### config.mk
export PLATFORM = ihp-sg13g2
export DESIGN_NAME = uart_rx_param
export DESIGN_NICKNAME = d
export VERILOG_FILES = /design/src/rtl/uart_rx_param_pkg.sv /design/src/rtl/uart_rx_param_chk.sv /design/src/rtl/uart_rx_sync.sv /design/src/rtl/uart_rx_param.sv
export SDC_FILE = /design/constraint.sdc
export NUM_CORES = 1
export LEC_CHECK = 0
export BUFFER_PORTS_ARGS = -buffer_cell sg13g2_buf_2
export CELL_PAD_IN_SITES_DETAIL_PLACEMENT = 2
export CELL_PAD_IN_SITES_GLOBAL_PLACEMENT = 2
export CORE_ASPECT_RATIO = 1.5
export CORE_MARGIN = 20
export CORE_UTILIZATION = 37
export CTS_CLUSTER_DIAMETER = 50
export DETAILED_ROUTE_END_ITERATION = 10
export GPL_TIMING_DRIVEN = 0
export PLACE_DENSITY = 0.84
export SLEW_MARGIN = 5
export SYNTH_ARGS = -nofsm -noshare
export SYNTH_HDL_FRONTEND = slang
export SYNTH_SLANG_ARGS = --single-unit
### constraint.sdc
create_clock -name clk -period 1 [get_ports clk]
set_input_delay 0.05 -clock clk [delete_from_list [all_inputs] [get_ports clk]]
set_output_delay 0.05 -clock clk [all_outputs]
set_load 0.03 [all_outputs]
### src/rtl/uart_rx_param_pkg.sv
// Shared UART receive definitions: FSM state encoding, legal parameter
// ranges and the parity helper used by the receiver and its checker.
package uart_rx_param_pkg;

  localparam int CLKS_PER_BIT_MIN = 4;
  localparam int CLKS_PER_BIT_MAX = 65535;
  localparam int DATA_BITS_MIN    = 5;
  localparam int DATA_BITS_MAX    = 9;
  localparam int STOP_BITS_MIN    = 1;
  localparam int STOP_BITS_MAX    = 2;

  typedef enum logic [2:0] {
    IDLE   = 3'd0,
    START  = 3'd1,
    DATA   = 3'd2,
    PARITY = 3'd3,
    STOP   = 3'd4,
    BREAK  = 3'd5
  } rx_states_t;

  // Expected parity bit for a word; zero padding above the data does not
  // change the XOR, so narrower words are simply zero-extended.
  function automatic logic parity_of(input logic [DATA_BITS_MAX-1:0] word,
                                     input logic odd);
    return (^word) ^ odd;
  endfunction

endpackage

### src/rtl/uart_rx_param_chk.sv
// Elaboration-time guard: refuses to build the receiver with parameter
// values outside the supported ranges.
module uart_rx_param_chk
  import uart_rx_param_pkg::*;
#(
  parameter int CLKS_PER_BIT = 16,
  parameter int DATA_BITS    = 8,
  parameter int PARITY_EN    = 0,
  parameter int PARITY_ODD   = 0,
  parameter int STOP_BITS    = 1
);

  generate
    if (CLKS_PER_BIT < CLKS_PER_BIT_MIN || CLKS_PER_BIT > CLKS_PER_BIT_MAX) begin : g_bad_clks
      $error("uart_rx_param: CLKS_PER_BIT out of range");
    end
    if (DATA_BITS < DATA_BITS_MIN || DATA_BITS > DATA_BITS_MAX) begin : g_bad_data
      $error("uart_rx_param: DATA_BITS out of range");
    end
    if (PARITY_EN < 0 || PARITY_EN > 1) begin : g_bad_par_en
      $error("uart_rx_param: PARITY_EN must be 0 or 1");
    end
    if (PARITY_ODD < 0 || PARITY_ODD > 1) begin : g_bad_par_odd
      $error("uart_rx_param: PARITY_ODD must be 0 or 1");
    end
    if (STOP_BITS < STOP_BITS_MIN || STOP_BITS > STOP_BITS_MAX) begin : g_bad_stop
      $error("uart_rx_param: STOP_BITS must be 1 or 2");
    end
  endgenerate

endmodule

### src/rtl/uart_rx_sync.sv
// Two-flop synchroniser for asynchronous inputs. Resets to all ones so an
// idle-high serial line never looks like a start bit out of reset.
module uart_rx_sync #(
  parameter int WIDTH = 1
) (
  input  logic             clk,
  input  logic             rst,
  input  logic [WIDTH-1:0] d,
  output logic [WIDTH-1:0] q
);

  logic [WIDTH-1:0] meta_r;

  // Capture the raw input and re-register it to settle metastability.
  always_ff @(posedge clk or posedge rst) begin
    if (rst) begin
      meta_r <= {WIDTH{1'b1}};
      q      <= {WIDTH{1'b1}};
    end else begin
      meta_r <= d;
      q      <= meta_r;
    end
  end

endmodule

### src/rtl/uart_rx_param.sv
// Parametrised oversampled UART receiver with mid-bit sampling, start-bit
// glitch rejection, optional parity, 1/2 stop bits and a ready/valid
// output carrying parity/frame error flags and a sticky overrun.
module uart_rx_param
  import uart_rx_param_pkg::*;
#(
  parameter int CLKS_PER_BIT = 16,
  parameter int DATA_BITS    = 8,
  parameter int PARITY_EN    = 0,
  parameter int PARITY_ODD   = 0,
  parameter int STOP_BITS    = 1
) (
  input  logic                 clk,
  input  logic                 rst,
  input  logic                 rxIn,
  output logic [DATA_BITS-1:0] dataOut,
  output logic                 valid,
  input  logic                 ready,
  output logic                 parityErr,
  output logic                 frameErr,
  output logic                 overrun,
  output logic                 busy
);

  localparam int TW = $clog2(CLKS_PER_BIT);
  localparam int IW = $clog2(DATA_BITS);
  localparam logic [TW-1:0] MID_CNT   = TW'(CLKS_PER_BIT / 2 - 1);
  localparam logic [TW-1:0] FULL_CNT  = TW'(CLKS_PER_BIT - 1);
  localparam logic [IW-1:0] LAST_DATA = IW'(DATA_BITS - 1);
  localparam logic [IW-1:0] LAST_STOP = IW'(STOP_BITS - 1);
  localparam logic          ODD_PAR   = (PARITY_ODD != 0);

  uart_rx_param_chk #(
    .CLKS_PER_BIT (CLKS_PER_BIT),
    .DATA_BITS    (DATA_BITS),
    .PARITY_EN    (PARITY_EN),
    .PARITY_ODD   (PARITY_ODD),
    .STOP_BITS    (STOP_BITS)
  ) u_chk ();

  logic                 rx_s;
  rx_states_t           state_r, state_next_s;
  logic [TW-1:0]        timer_r, timer_next_s;
  logic [IW-1:0]        idx_r, idx_next_s;
  logic [DATA_BITS-1:0] shift_r, shift_next_s;
  logic                 par_err_r, par_err_next_s;
  logic                 frm_err_r, frm_err_next_s;
  logic                 deliver_s;

  uart_rx_sync #(.WIDTH(1)) u_sync (
    .clk (clk),
    .rst (rst),
    .d   (rxIn),
    .q   (rx_s)
  );

  // Frame state machine: registered state, counters and receive latches.
  always_ff @(posedge clk or posedge rst) begin
    if (rst) begin
      state_r   <= IDLE;
      timer_r   <= {TW{1'b0}};
      idx_r     <= {IW{1'b0}};
      shift_r   <= {DATA_BITS{1'b0}};
      par_err_r <= 1'b0;
      frm_err_r <= 1'b0;
    end else begin
      state_r   <= state_next_s;
      timer_r   <= timer_next_s;
      idx_r     <= idx_next_s;
      shift_r   <= shift_next_s;
      par_err_r <= par_err_next_s;
      frm_err_r <= frm_err_next_s;
    end
  end

  // Next-state logic: start-bit qualification at mid-bit, then one sample
  // per bit period; the last stop sample raises the delivery event.
  always_comb begin
    state_next_s   = state_r;
    timer_next_s   = timer_r + TW'(1);
    idx_next_s     = idx_r;
    shift_next_s   = shift_r;
    par_err_next_s = par_err_r;
    frm_err_next_s = frm_err_r;
    deliver_s      = 1'b0;
    case (state_r)
      IDLE: begin
        timer_next_s = {TW{1'b0}};
        if (!rx_s) begin
          state_next_s   = START;
          idx_next_s     = {IW{1'b0}};
          par_err_next_s = 1'b0;
          frm_err_next_s = 1'b0;
        end else begin
          state_next_s = IDLE;
        end
      end
      START: begin
        if (timer_r == MID_CNT) begin
          timer_next_s = {TW{1'b0}};
          if (rx_s) begin
            state_next_s = IDLE;
          end else begin
            state_next_s = DATA;
          end
        end else begin
          state_next_s = START;
        end
      end
      DATA: begin
        if (timer_r == FULL_CNT) begin
          timer_next_s = {TW{1'b0}};
          shift_next_s = {rx_s, shift_r[DATA_BITS-1:1]};
          if (idx_r == LAST_DATA) begin
            idx_next_s = {IW{1'b0}};
            if (PARITY_EN != 0) begin
              state_next_s = PARITY;
            end else begin
              state_next_s = STOP;
            end
          end else begin
            idx_next_s = idx_r + IW'(1);
          end
        end else begin
          state_next_s = DATA;
        end
      end
      PARITY: begin
        if (timer_r == FULL_CNT) begin
          timer_next_s   = {TW{1'b0}};
          par_err_next_s = (parity_of(DATA_BITS_MAX'(shift_r), ODD_PAR) != rx_s);
          state_next_s   = STOP;
        end else begin
          state_next_s = PARITY;
        end
      end
      STOP: begin
        if (timer_r == FULL_CNT) begin
          timer_next_s   = {TW{1'b0}};
          frm_err_next_s = frm_err_r | ~rx_s;
          if (idx_r == LAST_STOP) begin
            idx_next_s = {IW{1'b0}};
            deliver_s  = 1'b1;
            if (frm_err_next_s && !rx_s) begin
              state_next_s = BREAK;
            end else begin
              state_next_s = IDLE;
            end
          end else begin
            idx_next_s = idx_r + IW'(1);
          end
        end else begin
          state_next_s = STOP;
        end
      end
      BREAK: begin
        timer_next_s = {TW{1'b0}};
        if (rx_s) begin
          state_next_s = IDLE;
        end else begin
          state_next_s = BREAK;
        end
      end
      default: begin
        state_next_s = IDLE;
        timer_next_s = {TW{1'b0}};
      end
    endcase
  end

  // Output register: load a finished word when the slot is free or being
  // emptied this cycle, otherwise drop it and flag overrun.
  always_ff @(posedge clk or posedge rst) begin
    if (rst) begin
      dataOut   <= {DATA_BITS{1'b0}};
      valid     <= 1'b0;
      parityErr <= 1'b0;
      frameErr  <= 1'b0;
      overrun   <= 1'b0;
      busy      <= 1'b0;
    end else begin
      if (deliver_s && (!valid || ready)) begin
        dataOut   <= shift_r;
        parityErr <= par_err_r;
        frameErr  <= frm_err_next_s;
        valid     <= 1'b1;
      end else if (valid && ready) begin
        valid <= 1'b0;
      end else begin
        valid <= valid;
      end
      if (deliver_s && valid && !ready) begin
        overrun <= 1'b1;
      end else begin
        overrun <= overrun;
      end
      busy <= (state_next_s != IDLE);
    end
  end

endmodule

# [Word level (Yosys, flattened, before mapping)]
# Index checks and enable logic that the tools add are counted.
[word_totals] ram_bits=0 latchBits=0 memories=0 rom_bits=0 wordCells=82 output_inout_bits=13 in_bits=4 register_bits=35
[op_classes] div_mod_pow=0 addsub=2 n_shift=0 multipliers=0 mux=31 n_reduce_logical=20 order_cmp=0 n_bitwise=2 eq_ne=13
[ops] cell="two-way mux 3 bit" count=13
[ops] cell="case mux 3 bit (6 select lines)" count=1
[ops] cell="two-way mux 1 bit" count=10
[ops] cell="equality test 3 bit, second input constant" count=3
[ops] cell="case mux 3 bit (3 select lines)" count=1
[ops] cell="XOR reduction 9 bit" count=1
[ops] cell="two-way mux 4 bit" count=2
[ops] cell="!= test 2 bit, second input constant" count=4
[ops] cell="case mux 4 bit (2 select lines)" count=1
[ops] cell="equality test 3 x 2 -> 1 bit, second input constant" count=2
[ops] cell="zero test 3 bit" count=2
[ops] cell="nonzero test 3 bit" count=2
[ops] cell="logical AND 1 bit" count=5
[ops] cell="adder 4 x 1 -> 4 bit, second input constant" count=1
[ops] cell="equality test 4 x 3 -> 1 bit, second input constant" count=1
[ops] cell="equality test 4 bit, second input constant" count=1
[ops] cell="case mux 1 bit (2 select lines)" count=2
[ops] cell="AND reduction 4 bit" count=1
[ops] cell="nonzero test 2 bit" count=2
[ops] cell="adder 3 x 1 -> 3 bit, second input constant" count=1
[ops] cell="equality test 3 x 1 -> 1 bit, second input constant" count=1
[ops] cell="zero test 1 bit" count=3
[ops] cell="AND reduction 3 bit" count=1
[ops] cell="OR reduction 3 bit" count=1
[ops] cell="6 further kinds" count=6

# [Logic depth before layout (Yosys ltp)]
# Gate-level depths: netlist of run 1.
[depth] ltp_word=8 mapped_depth=6

# [By module]
# A second synthesis of run 1 with hierarchy kept.
[unflattened] cells_unflattened=148 area_unflattened_um2=2972.0
[modules_own_cells] mod="uart_rx_param" cells_each=143 instances=1 area_per_inst_um2=2852.2
[modules_own_cells] mod="uart_rx_sync" cells_each=5 instances=1 area_per_inst_um2=119.8

# [Worst setup path before layout of run 1]
# No wires, ideal clock.
[synth_timing] path_kind="register -> register" from="reg timer_r[0]" to="reg shift_r[6]" path_stages_with_launch=4 setup_time_ps=122 period_less_slack_ps=1141 path_buffers=0 arrival_time_ps=1019 path_slack_ps=-141 path_cell_list="dfrbpq_1 -> nand4_1 -> nor3_2 -> mux2_1"
[synth_between] elab_chain_cells=2
[synth_rtl] element="start, declared" line="uart_rx_param.sv:43" source="logic [TW-1:0] timer_r, timer_next_s;"
[synth_rtl] element="start signal, assigned" line="uart_rx_param.sv:61" source="timer_r <= {TW{1'b0}};"
[synth_rtl] element="start signal, assigned" line="uart_rx_param.sv:68" source="timer_r <= timer_next_s;"
[synth_rtl] element="equality test 4 bit" line="uart_rx_param.sv:111" source="if (timer_r == FULL_CNT) begin"
[synth_rtl] element="AND reduction 2 bit (no line)"
[synth_rtl] element="end signal, assigned" line="uart_rx_param.sv:63" source="shift_r <= {DATA_BITS{1'b0}};"
[synth_rtl] element="end signal, assigned" line="uart_rx_param.sv:70" source="shift_r <= shift_next_s;"
[synth_rtl] element="end, declared" line="uart_rx_param.sv:45" source="logic [DATA_BITS-1:0] shift_r, shift_next_s;"
# Every way passes these cells.
# A chain may end at the register's enable or synchronous reset.

# [Worst setup path in the final report of run 1]
[layout_timing] from="reg timer_r[0]" to="reg dataOut[2]"
[layout_between] elab_chain_cells=4
[layout_rtl] element="equality test 4 bit" line="uart_rx_param.sv:138" source="if (timer_r == FULL_CNT) begin"
[layout_rtl] element="two-way mux 1 bit" line="uart_rx_param.sv:138"
[layout_rtl] element="two-way mux 1 bit" line="uart_rx_param.sv:86" source="case (state_r)"
[layout_rtl] element="logical AND 1 bit" line="uart_rx_param.sv:182" source="if (deliver_s && (!valid || ready)) begin"
[layout_rtl] element="end signal, assigned" line="uart_rx_param.sv:175" source="dataOut <= {DATA_BITS{1'b0}};"
[layout_rtl] element="end signal, assigned" line="uart_rx_param.sv:183" source="dataOut <= shift_r;"
[layout_rtl] element="end, declared" line="uart_rx_param.sv:16" source="output logic [DATA_BITS-1:0] dataOut,"
# Every way passes these cells.

==> flow_summary.toml, run 1 <==
[run_status]
outcome = "finished with violations"
failing_checks = "negative setup slack"

[drt]
vias = 1376
drt-initial-drc-count = 66
routedWlPerCell_um = 31.3
drt_pass_1_iters = 4
drcViolationCount = 0
detail_route.vias_per_cell = 6.06
routed_wl_um = 7100
final_antenna_net_count = 0

[synthesis]
synth.cell_area_um2 = 2960
postSynthRegisterBits = 35
synthCells = 145
synth.most_common_cell = "sg13g2_dfrbpq_1"
yosys.area.top_type = "sg13g2_dfrbpq_1"
synthTopCellsByArea = "sg13g2_dfrbpq_1, sg13g2_mux2_1, sg13g2_xnor2_1"
synthFlopType = "sg13g2_dfrbpq_1"
synthTopCellsByCount = "sg13g2_dfrbpq_1, sg13g2_mux2_1, sg13g2_nor2b_1, sg13g2_o21ai_1"
syn_area_per_cell_um2 = 20.4
synthesis.yosys.warnings = 1
synthDistinctLibCells = 28
synth_fp_nets = 149
synth_top_area_frac = 0.579
synth-seq-area-share = 0.579

[hold_path]
min_path_type = "input pin to flop"
worst_hold_path.num_cells = 3
worst_hold_path.endpoint = "overrun"
hold_path_startpoint = "ready"

[final_layout]
nets = 226
final_cell_count_no_fill = 227
share_of_cells_above_drive_strength_1 = 0.335
final_area_um2 = 3910
area_delta_synth_final_pct = 31.9
final_util = 0.509
antennaDiodeCount = 0

[cts]
cts.reportedPaths.clkPinSlew_ns = 0.04
tritoncts_clock_tree = "done"
clk_latency_ns = 0.23
cts_max_path_buffers = 2
clock_tree.root_cell = "sg13g2_buf_4"
tritoncts_num_sinks = 35
cts-buffers-inserted = 9
cts.htree.levels = 3

[setup_path]
criticalPathCategory = "flop to flop"
reg2reg_setup_slack_ns = -0.13
critical_path.startpoint_type = "flop"
end_kind = "flop"
worstPathMaxFanout = 8
worst-endpoint-required_ns = 1.11
r2r_start = "timer_r[0]"
timing.reg2reg.worst_path_depth = 7
r2r_end = "dataOut[2]"
timing.critical_path.arrival_ns = 1.24
worst_setup_path_startpoint = "timer_r[0]"

[floorplan]
fp.coreArea_um2 = 7670
initial_core_util = 0.386
tapCellCount = 0
row_count = 28
fp.dieW_um = 113
die_ar_um2 = 16900
ioPinCount = 17
die_h_um = 150

[placement]
detailedPlace.worstSlack_ns = -0.593
detailedPlacementHpwl_um = 4080
dp_cells = 173
postPlaceCellArea_um2 = 3210
routabilityCongestion = 0.453
io_buffer_count = 16

[timing]
pins_over_their_fanout_limit = 0
rsz0062_at_grt = "yes"
fmax_ghz = 0.884
final-hold-violation-count = 0
timing.final.ws_setup_ns = -0.131
final-max-slew-violation-count = 0
worstMarginPinSlew_ns = 0.244
finalCritPeriodShare = 1.13
fin_worst_hold_slack_ns = 0.0673
finalClockSkew_ns = 0.00975
setup_violations = 26
min_period_ns = 1.13
relative_slew_margins = 0.903
fin_tns_setup_ns = -2.12

[pwr]
irDropWorstVdd_mv = 5.55
power_per_cell_area_nw_per_um2 = 964
report.power.total_mw = 3.77
leakagePower_nw = 255

[run]
max_cap_viol_count = 0

[grt]
overflow = 0
grt_util_overall = 0.0565
first_pass_grt_wire_length_um = 9860
grt_pass1_vias = 1393
grt_max_degree = 9
number_of_antenna_violations_at_the_first_check_in_global_routing = 0
[routing by layer]
| layer | up-vias | share of wire | wire (µm) | global-route usage |
|---|---|---|---|---|
| Metal3 | 30 | 0.34 | 2410 | 0.0700 |
| Metal2 | 658 | 0.64 | 4510 | 0.167 |
| Metal5 | - | 0 | 0 | 0 |
| Metal4 | 0 | 0.025 | 175 | 0.00231 |
| Metal1 | 688 | - | - | - |
[how the worst max path moves through the flow]
stage                            end  depth (start not counted)
after floorplan           shift_r[6]                          3
after global placement    shift_r[0]                          3
after detailed placement  dataOut[5]                          8
after CTS                 dataOut[5]                          6
after global routing      dataOut[7]                          7
final                     dataOut[2]                          7
[area by class of cell]
| class | count | area [µm²] |
|---|---|---|
| multi-input combinational | 100 | 1250 |
| buffer | 1 | 9.07 |
| clock inverter | 5 | 27.2 |
| inverter | 6 | 32.7 |
| fill | 472 | 3760 |
| timing repair buffer | 69 | 713 |
| clock buffer | 11 | 145 |
| sequential | 35 | 1730 |
[power by group]
| group | switching [mW] | total (mW) | internal (mW) |
|---|---|---|---|
| logic | 0.448 | 0.850 | 0.402 |
| clock network | 0.349 | 0.716 | 0.367 |
| registers | 0.0872 | 2.20 | 2.11 |
[registers in the layout, indices dropped and copies added, names as in the netlist]
name and flops:
busy 1, dataOut 8, frameErr 1, frm_err_r 1
idx_r 3, overrun 1, par_err_r 1, parityErr 1
shift_r 8, state_r 3, timer_r 4, u_sync.meta_r 1
u_sync.q 1, valid 1
[logic make-up after synthesis]
| kind of cell | synth area share |
|---|---|
| multiplexers | 0.111 |
| buffers and inverters | 0.0263 |
| XOR/XNOR | 0.0539 |
| AO/OA/AOI/OAI | 0.0716 |
| AND/OR/NAND/NOR | 0.159 |
| flip-flops | 0.579 |
[worst max-delay path, stage by stage (launching register included)]
cell             delay [ns]
sg13g2_dfrbpq_2        0.20
sg13g2_nand4_1         0.11
sg13g2_buf_2           0.11
sg13g2_nor4_2          0.12
sg13g2_buf_2           0.14
sg13g2_nand2b_2        0.09
sg13g2_buf_8           0.11
sg13g2_mux2_1          0.13
[repair_timing]
action / in CTS / in global routing
hold buffers: 1 / 0
setup endpoints to repair: 30 / 29
hold endpoints to repair: 1 / 0
pin swaps: 10 / 18
setup buffers: 22 / 18
gates resized for setup: 29 / 21
[placed cells by master, fill, tap and decap left out]
cell type             netlist  routed
sg13g2_dlygate4sd3_1        0       1
sg13g2_nor3_2               1       2
sg13g2_buf_2                0      24
sg13g2_nor4_2               1       2
sg13g2_nand2_1              7       6
sg13g2_a21o_1               3       3
sg13g2_o21ai_1              9       9
sg13g2_nand2b_2             1       3
sg13g2_inv_1                6      11
sg13g2_a21oi_2              0       4
sg13g2_nand2_2              0       1
sg13g2_nand4_1              1       1
sg13g2_nor2b_1              9       8
sg13g2_nand3b_1             2       2
sg13g2_xnor2_1              8       8
sg13g2_nand3_1              7       7
sg13g2_mux2_2               1       1
sg13g2_dfrbpq_2             0      11
sg13g2_nor2_2               0       5
sg13g2_nand2b_1             5       3
sg13g2_mux2_1              17      17
sg13g2_xor2_1               3       3
sg13g2_dfrbpq_1            35      24
sg13g2_and2_1               3       3
sg13g2_or2_2                2       2
sg13g2_buf_4                0      11
sg13g2_a221oi_1             1       1
sg13g2_nor2b_2              0       1
sg13g2_nor2_1               8       3
sg13g2_buf_1                3      36
sg13g2_a21oi_1              5       1
sg13g2_buf_8                1       9
sg13g2_a22oi_1              3       3
sg13g2_or3_1                1       1
No activity file was read; power rests on OpenSTA's default activity.
==> run 2, diff against run 1 <==
PLACE_DENSITY = not set   (was 0.84)
PLACE_DENSITY_LB_ADDON = 0.1   (was not set)
==> run 2 against run 1 <==
Against the previous run:
- first-iteration DRC count fell by 35%
- sequential power barely moved
- largest cell class unchanged
- combinational power fell by 14%
- the run still ends with negative setup slack unresolved
- critical endpoint is now busy
- clock power fell by 2%
- largest power group unchanged
- clock skew fell by 0.0037 ns
- critical path depth did not move
- highest routed layer unchanged
==> flow_summary.toml, run 2 (same netlist as run 1, synthesis figures left out) <==
[run_status]
outcome = "finished with violations"
failing_checks = "negative setup slack"

[timing]
setup_violations = 29
rsz0062_at_grt = "yes"
final-hold-violation-count = 0
relative_slew_margins = 0.908
worstMarginPinSlew_ns = 0.232
finalClockSkew_ns = 0.00610
finalCritPeriodShare = 1.12
pins_over_their_fanout_limit = 0
final-max-slew-violation-count = 0
fin_tns_setup_ns = -2.09
min_period_ns = 1.12
fmax_ghz = 0.896
timing.final.ws_setup_ns = -0.116

[setup_path]
crit_path_max_incr_delay_ns = 0.19
criticalPathCategory = "flop to flop"
critical_path.startpoint_type = "flop"
critical_path.slowest_cell = "sg13g2_dfrbpq_2"
path_cells = "nand4_1 > buf_2 > nor4_2 > buf_1 > nand2_1 > nand3_1 > nand3b_1"
worst-endpoint-required_ns = 1.10
end_kind = "flop"
worstPathMaxFanout = 3
timing.critical_path.arrival_ns = 1.21

[cts]
cts.htree.levels = 3
cts-buffers-inserted = 9
cts.reportedPaths.clkPinSlew_ns = 0.04
cts_max_path_buffers = 2
clk_latency_ns = 0.22
clock_tree.root_cell = "sg13g2_buf_4"
tritoncts_clock_tree = "done"
tritoncts_num_sinks = 35

[final_layout]
antennaDiodeCount = 0
layout.cells.most_common = "sg13g2_buf_1"
mostFrequentLayoutCells = "sg13g2_buf_1, sg13g2_dfrbpq_1, sg13g2_buf_2, sg13g2_mux2_1"
share_of_cells_above_drive_strength_1 = 0.324
nets = 218
registers_with_the_most_flip_flops = "dataOut (8), shift_r (8), timer_r (4)"
area_delta_synth_final_pct = 31.9
final_area_um2 = 3910

[drt]
wirelength_metal2_um = 4120
routed_wl_um = 6390
detail_route.vias_per_cell = 5.86
routedWlPerCell_um = 29.2
metal3WireLength_um = 2190
vias = 1284
final_antenna_net_count = 0
dr_wl_metal4_um = 78
drt-initial-drc-count = 43
drt_pass_1_iters = 4
drcViolationCount = 0

[run]
max_cap_viol_count = 0

[pwr]
leakagePower_nw = 257
irDropWorstVdd_mv = 4.95
report.power.total_mw = 3.62
power_per_cell_area_nw_per_um2 = 927

[placement]
routabilityCongestion = 0.453
detailedPlace.worstSlack_ns = -0.664
io_buffer_count = 16
detailedPlacementHpwl_um = 4250
postPlaceCellArea_um2 = 3210

[floorplan]
fp.dieW_um = 113
die_h_um = 150
die_ar_um2 = 16900
fp.coreArea_um2 = 7670
ioPinCount = 17
tapCellCount = 0
initial_core_util = 0.386
row_count = 28

[grt]
number_of_antenna_violations_at_the_first_check_in_global_routing = 0
first_pass_grt_wire_length_um = 9640
grt_util_overall = 0.0545
overflow = 0
grt_max_degree = 9
grt_pass1_vias = 1394

[hold_path]
min_path_type = "input pin to flop"
==> run 2: worst max-delay path, delay by kind of cell (launching register included) <==
family / cells / cell delay [ns]
flops: 1 / 0.19
simple gates: 5 / 0.52
buf+inv: 2 / 0.29
==> run 2: final timing paths <==
check | startpoint | end | slack, ns | depth (start not counted)
max | timer_r[0] | busy | -0.12 | 7
min | ready | overrun | 0.06 | 3
max reg2reg | timer_r[0] | busy | -0.12 | 7
min reg2reg | u_sync.meta_r | u_sync.q | 0.20 | 0
max in group asynchronous | rst | dataOut[1] | 0.28 | 5
min in group asynchronous | rst | shift_r[0] | 0.16 | 3
==> run 2: power by group <==
part           total, mW  switching (mW)  internal [mW]
Combinational      0.733           0.387          0.346
Sequential          2.19          0.0723           2.11
Clock              0.705           0.338          0.367
Total               3.62           0.797           2.83
==> run 2: routing by layer <==
metal | track usage | vias to the layer above | part of all wire
Metal5 | 0 | - | 0
Metal4 | 0 | 0 | 0.012
Metal3 | 0.0682 | 8 | 0.34
Metal2 | 0.162 | 603 | 0.64
Metal1 | - | 673 | -
==> run 2: timing repair <==
| action | 4_1_cts | 5_1_grt |
|---|---|---|
| resized for setup | 32 | 14 |
| hold buffers | 1 | 0 |
| setup endpoints to repair | 30 | 31 |
| pin swaps | 16 | 12 |
| setup buffers | 26 | 7 |
| hold endpoints to repair | 1 | 0 |
==> run 2: through the flow <==
stage | hold WS, ns | std cells | utilization
after global routing | 0.0457 | 219 | 0.509
after detailed placement | 0.161 | 173 | 0.419
after global placement | 0.159 | 161 | 0.408
final | 0.0614 | 219 | 0.509
after CTS | 0.0539 | 212 | 0.490
after floorplan | 0.101 | 145 | -
==> run 2: area by class of cell <==
class / count / area (µm²)
Inverter: 6 / 32.7
Sequential cell: 35 / 1730
Fill cell: 468 / 3760
Multi-Input combinational cell: 100 / 1230
Timing Repair Buffer: 60 / 704
Buffer: 2 / 30.8
Clock inverter: 5 / 27.2
Clock buffer: 11 / 145
==> run 3, diff against run 2 <==
CORE_UTILIZATION = 41   (was 37)
clock period = 1.1 ns   (was 1 ns; I/O delays follow)
==> run 3 against run 2 <==
Against the previous run:
- the flow still finishes with violations (negative setup slack)
- sequential cell count is the same
- critical path depth decreased by 2
- maximum frequency barely moved
- final area fell by 5.6%
- worst setup slack improved by 0.10 ns
- non-clock buffer count decreased by 2
- routed wire length down 3.2%
- global-route usage is 0.19 points lower
==> flow_summary.toml, run 3 (same netlist as run 1, synthesis figures left out) <==
[timing]
fmax_ghz = 0.897
final-max-slew-violation-count = 0
finalCritPeriodShare = 1.01
finalClockSkew_ns = 0.00680
setup_violations = 16
rsz0062_at_grt = "yes"
relative_slew_margins = 0.908
pins_over_their_fanout_limit = 0
timing.final.ws_setup_ns = -0.0150
worstMarginPinSlew_ns = 0.232
final-hold-violation-count = 0
fin_worst_hold_slack_ns = 0.0675
min_period_ns = 1.12
fin_tns_setup_ns = -0.154

[pwr]
leakagePower_nw = 209
power_per_cell_area_nw_per_um2 = 879
irDropWorstVdd_mv = 8.37

[floorplan]
row_count = 26
ioPinCount = 17
die_h_um = 144
fp.coreArea_um2 = 6790
tapCellCount = 0
fp.dieW_um = 109
initial_core_util = 0.436
die_ar_um2 = 15800

[drt]
drt_pass_1_iters = 4
vias = 1309
final_antenna_net_count = 0
detail_route.vias_per_cell = 6.06
drcViolationCount = 0
routedWlPerCell_um = 28.6
routed_wl_um = 6190
drt-initial-drc-count = 106

[setup_path]
criticalPathCategory = "flop to flop"
r2r_start = "idx_r[1]"
path_cells = "or3_1 > nor4_2 > nand2b_2 > buf_8 > mux2_1"
timing.reg2reg.worst_path_depth = 5
critical_path.slowest_cell = "sg13g2_dfrbpq_1"
crit_path_max_incr_delay_ns = 0.22
critical_path.startpoint_type = "flop"
worstPathMaxFanout = 8
end_kind = "flop"
reg2reg_setup_slack_ns = -0.02
timing.critical_path.arrival_ns = 1.22
worst-endpoint-required_ns = 1.21
r2r_end = "dataOut[5]"

[placement]
detailedPlacementHpwl_um = 3940
routabilityCongestion = 0.473
dp_cells = 172
io_buffer_count = 16

[cts]
tritoncts_num_sinks = 35
cts_max_path_buffers = 2
cts-buffers-inserted = 9
tritoncts_clock_tree = "done"
clk_latency_ns = 0.23
clock_tree.root_cell = "sg13g2_buf_4"
cts.reportedPaths.clkPinSlew_ns = 0.05
cts.htree.levels = 3

[hold_path]
hold_path_startpoint = "ready"
worst_hold_path.endpoint = "overrun"
min_path_type = "input pin to flop"
worst_hold_path.num_cells = 3

[grt]
grt_pass1_vias = 1312
number_of_antenna_violations_at_the_first_check_in_global_routing = 0
overflow = 0
grt_util_overall = 0.0526
first_pass_grt_wire_length_um = 8890
grt_max_degree = 9

[final_layout]
final_cell_count_no_fill = 216
antennaDiodeCount = 0
layout.cells.most_common = "sg13g2_buf_1"
nets = 216
registers_with_the_most_flip_flops = "dataOut (8), shift_r (8), timer_r (4)"
share_of_cells_above_drive_strength_1 = 0.259
area_delta_synth_final_pct = 24.6
mostFrequentLayoutCells = "sg13g2_buf_1, sg13g2_dfrbpq_1, sg13g2_buf_2, sg13g2_mux2_1, sg13g2_inv_1"

[run]
max_cap_viol_count = 0

[run_status]
failing_checks = "negative setup slack"
outcome = "finished with violations"
[run 3: layer usage]
layer / routed length (µm) / part of all wire / vias up / global-route usage
Metal5: 0 / 0 / - / 0
Metal4: 103 / 0.017 / 0 / 0
Metal3: 2180 / 0.35 / 19 / 0.0640
Metal2: 3900 / 0.63 / 623 / 0.159
Metal1: - / - / 667 / -
[run 3: worst max-delay path by stage]
stage          startpoint          to  slack [ns]  depth (start not counted)
2_1_floorplan  timer_r[3]  shift_r[6]      -0.009                          3
3_3_place_gp   timer_r[3]  shift_r[0]       -0.30                          3
3_5_place_dp   timer_r[3]  dataOut[5]       -0.48                          6
4_1_cts        timer_r[0]  shift_r[0]       0.003                          6
5_1_grt          idx_r[1]  dataOut[6]       -0.08                          5
6_report         idx_r[1]  dataOut[5]       -0.02                          5
[run 3: layout make-up]
cell class                      instances  area, µm²
Clock buffer                           10        138
Inverter                                6       32.7
Multi-Input combinational cell        100       1210
Buffer                                  2       14.5
Timing Repair Buffer                   58        543
Clock inverter                          5       27.2
Fill cell                             419       3100
Sequential cell                        35       1730
[run 3: critical path: cells and delay by family (launching register included)]
kind | cells | cell delay (ns)
muxes | 1 | 0.13
and+or+nand+nor | 3 | 0.52
DFF | 1 | 0.22
buffers and inverters | 1 | 0.12
[run 3: per-stage QoR]
step / setup WS, ns / power [mW] / util / instance area [µm²]
after floorplan: -0.00897 / 2.32 / - / 2970
after global placement: -0.296 / 2.40 / 0.459 / 3120
after detailed placement: -0.477 / 2.45 / 0.470 / 3200
after CTS: 0.00335 / 3.14 / 0.520 / 3530
after global routing: -0.0779 / 3.38 / 0.543 / 3690
final: -0.0150 / 3.24 / 0.543 / 3690
[run 3: report_power, final]
part           switching [mW]  internal, mW  total, mW
Sequential             0.0858          1.92       2.00
Combinational           0.314         0.285      0.599
Clock                   0.316         0.323      0.640
Total                   0.716          2.53       3.24
[run 3: timing repair]
item                       4_1_cts  5_1_grt
setup buffers                   14       16
setup endpoints to repair       27       28
pin swaps                        4       13
hold buffers                     1        0
resized for setup               17       12
gates cloned                     0        0
hold endpoints to repair         1        0
